<file path="src/rtl/minmax_stream.sv">
// Purpose : running min/max over a valid/ready sample stream, one result per frame.
// Latency : m_valid rises the cycle after the closing beat is accepted.
// Backpr. : s_ready drops while a result is pending; the result holds until m_ready.
//
// Ports:
//   clk, rst               rising-edge clock, asynchronous active-high reset
//   s_valid/s_ready        input sample handshake; s_data sample, s_last frame end
//   us_sel, min_max_sel    signed/unsigned and min/max select, latched on first beat
//   m_valid/m_ready        result handshake
//   m_result, m_index      extreme value and 0-based index of its first occurrence
//   m_count, m_trunc       samples in frame, frame closed by the NI limit
module minmax_stream #(
    parameter int W      = 5,
    parameter int NI     = 7,
    parameter int IDXW   = (NI > 1) ? $clog2(NI) : 1,
    parameter int MM_CFG = 0
) (
    input  logic            clk,
    input  logic            rst,
    input  logic            s_valid,
    output logic            s_ready,
    input  logic [W-1:0]    s_data,
    input  logic            s_last,
    input  logic            us_sel,
    input  logic            min_max_sel,
    output logic            m_valid,
    input  logic            m_ready,
    output logic [W-1:0]    m_result,
    output logic [IDXW-1:0] m_index,
    output logic [IDXW:0]   m_count,
    output logic            m_trunc
);

    typedef enum logic [1:0] {
        IDLE  = 2'd0,
        ACCUM = 2'd1,
        DONE  = 2'd2
    } state_t;

    localparam logic [IDXW:0] NI_CNT = (IDXW + 1)'(NI);

    state_t          state;
    state_t          state_nxt;
    logic [W-1:0]    acc_q;
    logic [IDXW-1:0] acc_idx_q;
    logic [IDXW:0]   cnt_q;
    logic            sgn_q;
    logic            mx_q;
    logic            trunc_q;

    logic beat;
    logic mm_eff;
    logic cnt_hits_ni;
    logic end_idle;
    logic end_accum;

    // Strict comparison only, so a tie never displaces the earlier index.
    function automatic logic better(input logic [W-1:0] a, input logic [W-1:0] b,
                                    input logic sgn, input logic mx);
        logic lt;
        logic gt;
        if (sgn) begin
            lt = $signed(a) < $signed(b);
            gt = $signed(a) > $signed(b);
        end else begin
            lt = a < b;
            gt = a > b;
        end
        return mx ? gt : lt;
    endfunction

    // Ready is a pure state decode, gated low while reset is held.
    assign s_ready     = !rst && (state != DONE);
    assign beat        = s_valid && s_ready;
    assign mm_eff      = (MM_CFG == 2) ? 1'b1 : (MM_CFG == 1) ? 1'b0 : min_max_sel;
    assign cnt_hits_ni = ((cnt_q + 1'b1) == NI_CNT);
    assign end_idle    = s_last || (NI == 1);
    assign end_accum   = s_last || cnt_hits_ni;

    always_ff @(posedge clk or posedge rst) begin
        if (rst) begin
            state <= IDLE;
        end else begin
            state <= state_nxt;
        end
    end

    always_comb begin
        state_nxt = state;
        case (state)
            IDLE: begin
                if (beat) begin
                    state_nxt = end_idle ? DONE : ACCUM;
                end
            end
            ACCUM: begin
                if (beat && end_accum) begin
                    state_nxt = DONE;
                end
            end
            DONE: begin
                if (m_ready) begin
                    state_nxt = IDLE;
                end
            end
            default: state_nxt = IDLE;
        endcase
    end

    always_ff @(posedge clk or posedge rst) begin
        if (rst) begin
            acc_q     <= '0;
            acc_idx_q <= '0;
            cnt_q     <= '0;
            sgn_q     <= 1'b0;
            mx_q      <= 1'b0;
            trunc_q   <= 1'b0;
        end else if (beat) begin
            if (state == IDLE) begin
                acc_q     <= s_data;
                acc_idx_q <= '0;
                cnt_q     <= (IDXW + 1)'(1);
                sgn_q     <= us_sel;
                mx_q      <= mm_eff;
                trunc_q   <= (NI == 1) && !s_last;
            end else begin
                if (better(s_data, acc_q, sgn_q, mx_q)) begin
                    acc_q     <= s_data;
                    acc_idx_q <= cnt_q[IDXW-1:0];
                end
                cnt_q   <= cnt_q + 1'b1;
                trunc_q <= cnt_hits_ni && !s_last;
            end
        end
    end

    // Accumulator registers feed the result directly; they are frozen in DONE.
    assign m_valid  = (state == DONE);
    assign m_result = acc_q;
    assign m_index  = acc_idx_q;
    assign m_count  = cnt_q;
    assign m_trunc  = trunc_q;

endmodule

</file>
<file path="config.mk">
export PLATFORM = asap7
export DESIGN_NAME = minmax_stream
export DESIGN_NICKNAME = d
export VERILOG_FILES = /design/src/rtl/minmax_stream.sv
export SDC_FILE = /design/constraint.sdc
export NUM_CORES = 1
export LEC_CHECK = 0
export BUFFER_PORTS_ARGS = -buffer_cell BUFx2_ASAP7_75t_R
export CAP_MARGIN = 20
export CORE_MARGIN = 0.75
export CORE_UTILIZATION = 28
export CORNER = BC
export CTS_BUF_LIST = BUFx8_ASAP7_75t_R
export CTS_CLUSTER_SIZE = 40
export DETAILED_ROUTE_END_ITERATION = 8
export PLACE_DENSITY = 0.45
export SLEW_MARGIN = 30
export SYNTH_ARGS = -nofsm -noshare
export SYNTH_HDL_FRONTEND = slang
export SYNTH_SLANG_ARGS = --single-unit
</file>
<file path="constraint.sdc">
# times in ps, capacitances in fF
create_clock -name clk -period 570 [get_ports clk]
set_input_delay 28.5 -clock clk [delete_from_list [all_inputs] [get_ports clk]]
set_output_delay 28.5 -clock clk [all_outputs]
set_load 5 [all_outputs]
</file>
==> impl_metrics.json, run 1 <==
{
  "cts.sinks": 17,
  "dieHeight_um": 8.887,
  "cts.path.max_buffers": 2,
  "dieArea_sq_um": 78.98,
  "hold_viol": 0,
  "cp-end-kind": "register",
  "coreArea_sq_um": 53.54,
  "synthDistinctLibCells": 26,
  "grtUsageTotal_pct": 5.324,
  "ys_seq_area_share_pct": 42.18,
  "hold_path_depth": 2,
  "irDropWorstVdd_v": 0.002033,
  "cts.clk_slew.worst_paths_ps": 11,
  "drive_above_1_share_pct": 32.03,
  "cp.arrival_ps": 243,
  "critical-path-slowest-cell": "DFFASRHQNx1",
  "grt_max_degree": 19,
  "dr.pass1.iters": 2,
  "syn_area_sq_um": 15.28,
  "final_common_cell": "BUFx2",
  "r2r_slack_ps": 348,
  "path_buf_inv": 0,
  "period_needed_ps": 222.4,
  "yosysTopAreaCell": "DFFASRHQNx1",
  "die_x_um": 8.887,
  "yosysWarnings": 1,
  "nNetsFinal": 166,
  "cts_max_level": 1,
  "grt_setup_unrepaired": "false",
  "gr-total-overflow": 0,
  "r2r-start": "m_result[4]",
  "fin_util_pct": 36.98,
  "first_iter_violations": 28,
  "antenna_left": 0,
  "status": "finished, final reports clean",
  "use_m2_pct": 12.43,
  "slew_headroom_pct": 65.82,
  "cp_max_fo": 8,
  "grtUsagem3_pct": 9.608,
  "start_util_pct": 28.54,
  "pwr_density_cell_nw_per_um2": 13350,
  "busiest_layer": "M2",
  "r2r.worst_path.cells": 6,
  "maxCapViolations": 0,
  "gp_congestion": 0.4910,
  "via_per_inst": 5.493,
  "first_global_vias": 1128,
  "diodes": 0,
  "leakage_nw": 9.197,
  "min_from": "us_sel",
  "critPathMaxStageDelay_ps": 57,
  "grt_pass1_wl_um": 522,
  "critPathKind": "reg -> reg",
  "path_cells": "XOR2x1 > OA21x2 > OA211x2 > NOR2x2 > AO221x1 > AO32x1",
  "finalCritPeriodShare_pct": 39.02,
  "avgSynthCellArea_sq_um": 0.1402,
  "portBuffers": 26,
  "synth_top_area_share_pct": 42.18,
  "hold_end": "sgn_q",
  "setup_violations": 0,
  "postCtsSetupBuffers": 0,
  "crit_required_ps": 591,
  "grt_util_m4_pct": 1.800,
  "synthTopCellsByArea": "DFFASRHQNx1 42%, NOR2x1 6.3%, AOI22x1 5.7%, AO21x1 5.2%, INVx1 5.2%",
  "max_freq_mhz": 4496,
  "syn_to_final_growth_pct": 29.58,
  "num_vias": 1137,
  "cts-hold-fix-buffers": 0,
  "std_cell_rows": 27,
  "startpoint_type": "register",
  "routedWlPerCell_um": 1.498,
  "cts_resized": 0,
  "ys_seq_elements": 17,
  "drv_slew": 0,
  "fin_skew_ps": 0.9003,
  "hold_path.class": "in -> reg",
  "cts_tree": "built",
  "fin_tns_setup_ps": 0,
  "route.detailed.drc": 0,
  "clock_latency_ps": 33,
  "routed_wl_um": 310,
  "path_delay_family": "compound AO/OA/AOI/OAI gates",
  "final_cell_mix": "26 x BUFx2, 19 x INVx1, 17 x DFFASRHQNx1, 17 x TIEHIx1, 11 x NOR2x1",
  "syn_inst": 109,
  "tritoncts.num_buffers": 3,
  "r2r-end": "m_index[1]",
  "dp_hpwl_um": 250.2,
  "io_pins": 27,
  "tightestPinTransition_ps": 109.4,
  "clockRootBuffer": "BUFx8"
}
-- through the flow --
step | hold slack, ps | power (mW) | worst slack [ps] | instances | instance area, sq um
finish | 10.15 | 0.2644 | 347.6 | 207 | 19.80
global route | 9.404 | 0.2761 | 339.4 | 207 | 19.80
CTS | 9.412 | 0.2668 | 346.3 | 207 | 19.80
detailed placement | 45.38 | 0.2269 | 347.1 | 203 | 19.23
global placement | 45.39 | 0.2257 | 351.4 | 203 | 19.23
floorplan | 32.80 | 0.1983 | 365.8 | 125 | 15.98
-- kinds of logic (layout without fill, tap and decap cells) --
group	after synthesis	after routing	synth area share, %
other	1	17	0.2863
AND/OR/NAND/NOR	34	34	20.90
buffers and inverters	20	48	6.584
AO/OA/AOI/OAI	33	33	25.57
flip-flops	17	17	42.18
XOR/XNOR	4	4	4.485
-- layout make-up --
| cell class | instances | area [sq um] |
|---|---|---|
| multi-input cells | 71 | 7.786 |
| clock buffers | 3 | 0.5249 |
| inverters | 18 | 0.7873 |
| repair buffers | 26 | 1.895 |
| tie cells | 17 | 0.7436 |
| flip-flops and latches | 17 | 6.444 |
| clock inverters | 1 | 0.04374 |
| fillers | 302 | 33.74 |
| well taps | 54 | 1.575 |
-- flip-flops by register name, indices dropped and copies added, names as in the netlist --
register and count:
m_result 5, m_count 4, m_index 3, state 2, m_trunc 1, mx_q 1
sgn_q 1
-- report_power, final --
| group | internal [mW] | leakage, nW | total, mW | switching (mW) |
|---|---|---|---|---|
| registers | 0.0655 | 1.96 | 0.0879 | 0.0223 |
| clock network | 0.0242 | 0.473 | 0.0392 | 0.0150 |
| logic | 0.0586 | 6.77 | 0.137 | 0.0786 |
| total | 0.148 | 9.20 | 0.264 | 0.116 |
-- worst max-delay path by stage --
stage | to | start | slack (ps) | cells past startpoint
after floorplan | m_index[0] | m_result[4] | 366 | 7
after global placement | m_index[0] | m_result[4] | 351 | 6
after detailed placement | m_index[0] | m_result[4] | 347 | 6
after CTS | m_index[1] | m_result[4] | 346 | 6
after global routing | m_index[2] | m_result[4] | 339 | 6
final | m_index[1] | m_result[4] | 348 | 6
-- routing by layer --
metal | routed length, um | share of wire (%) | up-vias
M2 | 133 | 43 | 631
M1 | - | - | 440
M7 | 0 | 0 | -
M5 | 17 | 5.5 | 0
M3 | 140 | 45 | 49
M6 | 0 | 0 | 0
M4 | 18 | 5.8 | 17
-- cells in the mapped netlist (all sizes together) --
library cell,count
AO22,3
XNOR2,1
BUF,2
AND4,2
OAI21,3
OR4,1
OA211,2
OR2,3
AOI22,6
AND2,4
AO21,9
AO221,1
DFFASRHQN,17
OA21,4
XOR2,3
AO32,4
AND5,1
NOR2,13
INV,18
NAND2,4
AO211,1
AND3,6
TIEHI,1
-- worst register-to-register path: stages (launching register included) --
cell,delay (ps)
DFFASRHQNx1,57
XOR2x1,26
OA21x2,17
OA211x2,29
NOR2x2,11
AO221x1,45
AO32x1,25
No activity file was read; power rests on OpenSTA's default activity.
==> run 2, diff against run 1 <==
- clock period: 570 -> 230 ps (I/O delays scaled with it)
==> run 2 against run 1 <==
Critical path depth grew 1. Register-to-register slack worse by 330 ps. Clock-buffer cell count did not move. Sequential power rose by 140%. Clock power grew to 2.5 times the previous value. Non-clock buffer count is 11 higher. Via count up 6.9%. Sequential share of layout area decreased by 1.4 points. Final cell count grew 5.3%. Hold slack lost 9.4 ps. Die area is the same. Global-route usage is 0.098 points higher. Largest cell class unchanged.
==> impl_metrics.json, run 2 (synthesized netlist as in run 1, its figures left out) <==
{
  "leakage_nw": 9.857,
  "grt_pass1_wl_um": 535,
  "antenna_left": 0,
  "cts.sinks": 17,
  "cp_max_fo": 5,
  "coreArea_sq_um": 53.54,
  "place_ws_ps": 18.36,
  "cts.path.max_buffers": 2,
  "gr-total-overflow": 0,
  "p_clk_share_pct": 15.0,
  "cp-end-kind": "register",
  "hold_viol": 0,
  "final_common_cell": "BUFx2",
  "nNetsFinal": 177,
  "drv_slew": 0,
  "p_seq_share_pct": 32.0,
  "via_per_inst": 5.573,
  "fin_tns_setup_ps": 0,
  "pwr_density_cell_nw_per_um2": 32280,
  "clock_latency_ps": 34,
  "routed_wl_um": 317,
  "grt_setup_unrepaired": "false",
  "cp.arrival_ps": 233,
  "route.detailed.drc": 0,
  "startpoint_type": "register",
  "largest_register_ffs": 5,
  "num_vias": 1215,
  "instances_no_fill": 218,
  "postPlaceCellArea_sq_um": 19.58,
  "std_cell_rows": 27,
  "setup_ws_ps": 15.73,
  "period_needed_ps": 214.3,
  "portBuffers": 26,
  "slew_headroom_pct": 85.87,
  "final_cell_mix": "33 x BUFx2, 18 x INVx1, 17 x DFFASRHQNx1, 17 x TIEHIx1, 11 x NOR2x1",
  "startpoint": "m_result[4]",
  "status": "finished, final reports clean",
  "regArea_sq_um": 6.444,
  "clockRootBuffer": "BUFx8",
  "cts_resized": 0,
  "r2r-start": "m_result[4]",
  "dp_hpwl_um": 249.3,
  "max_freq_mhz": 4667,
  "start_util_pct": 28.54,
  "cts.clk_slew.worst_paths_ps": 11,
  "grtUsageTotal_pct": 5.422,
  "cts_max_level": 1,
  "first_global_vias": 1209,
  "multi_input_area_sq_um": 7.786,
  "grt_max_degree": 18,
  "gp_congestion": 0.5010,
  "cts_tree": "built",
  "p_int_mw": 0.3766,
  "fin_area_sq_um": 20.67,
  "hold_path.class": "in -> async",
  "placedCellCount": 207,
  "die_x_um": 8.887,
  "finalCritPeriodShare_pct": 93.16,
  "fin_skew_ps": 1.226,
  "syn_to_final_growth_pct": 35.30,
  "critPathKind": "reg -> reg",
  "first_iter_violations": 36,
  "io_pins": 27,
  "dr.pass1.iters": 2,
  "tritoncts.num_buffers": 3,
  "dieArea_sq_um": 78.98,
  "routedWlPerCell_um": 1.454,
  "power_mw": 0.6674,
  "dieHeight_um": 8.887,
  "combPwrFrac_pct": 53.1,
  "irDropWorstVdd_v": 0.005222,
  "p_sw_share_pct": 43.57,
  "power.switching_mw": 0.2908,
  "diodes": 0,
  "setup_violations": 0,
  "maxCapViolations": 0,
  "crit_required_ps": 249,
  "drive_above_1_share_pct": 37.20,
  "tightestPinTransition_ps": 45.21,
  "fillers": 284
}
-- run 2: cell types whose count changed in the layout (fill, tap and decap cells not counted) --
cell   change
BUFx2      +7
BUFx3      +4
INVx1      -1
INVx2      +1
-- run 2: area by class of cell --
class | instances | area share [%]
Tap cell | 54 | 7.616
Tie cell | 17 | 3.597
Multi-Input combinational cell | 71 | 37.66
Timing Repair Buffer | 37 | 13.33
Inverter | 18 | 3.808
Sequential cell | 17 | 31.17
Clock inverter | 1 | 0.2821
Clock buffer | 3 | 2.539
-- run 2: final timing paths --
path,endpoint,slack (ps),cells past startpoint
hold reg to reg,m_index[1],47,2
max in group asynchronous,m_index[0],217,3
min in group clk,m_result[4],2,3
hold / removal,state[1],0.8,3
setup reg to reg,m_result[3],16,7
setup / recovery,m_result[3],16,7
-- run 2: metrics by stage --
stage               hold slack, ps  util (%)
detailed placement           28.25     36.57
global placement             28.34     36.57
finish                      0.7555     38.62
CTS                         0.5031     38.62
global route                 2.502     38.62
floorplan                    15.80         -
-- run 2: power by group through the flow --
stage,combinational [mW],sequential (mW),clock (mW)
2_1_floorplan,0.278,0.213,0
3_3_place_gp,0.352,0.216,0
3_5_place_dp,0.353,0.216,0
6_report,0.354,0.213,0.0998
5_1_grt,0.373,0.218,0.105
4_1_cts,0.356,0.214,0.102
-- run 2: metal layers --
metal,wire (um),vias up,track usage (%)
M1,-,464,-
M2,133,665,12.48
M3,144,69,10.22
M4,28,17,2.276
M5,10,0,1.554
M6,0,0,0
M7,0,-,0
-- run 2: worst max-delay path, cell delays in order, from the launching register on --
cell,delay (ps)
DFFASRHQNx1,58
XOR2x1,21
OA21x2,19
OA211x2,22
NOR2x2,11
AO221x1,33
BUFx3,23
AOI22x1,11
-- run 2: repair_timing --
action                                  4_1_cts  5_1_grt
endpoints found under the setup margin        0        0
hold buffers                                  7        0
setup buffers                                 0        0
endpoints found under the hold margin         7        0
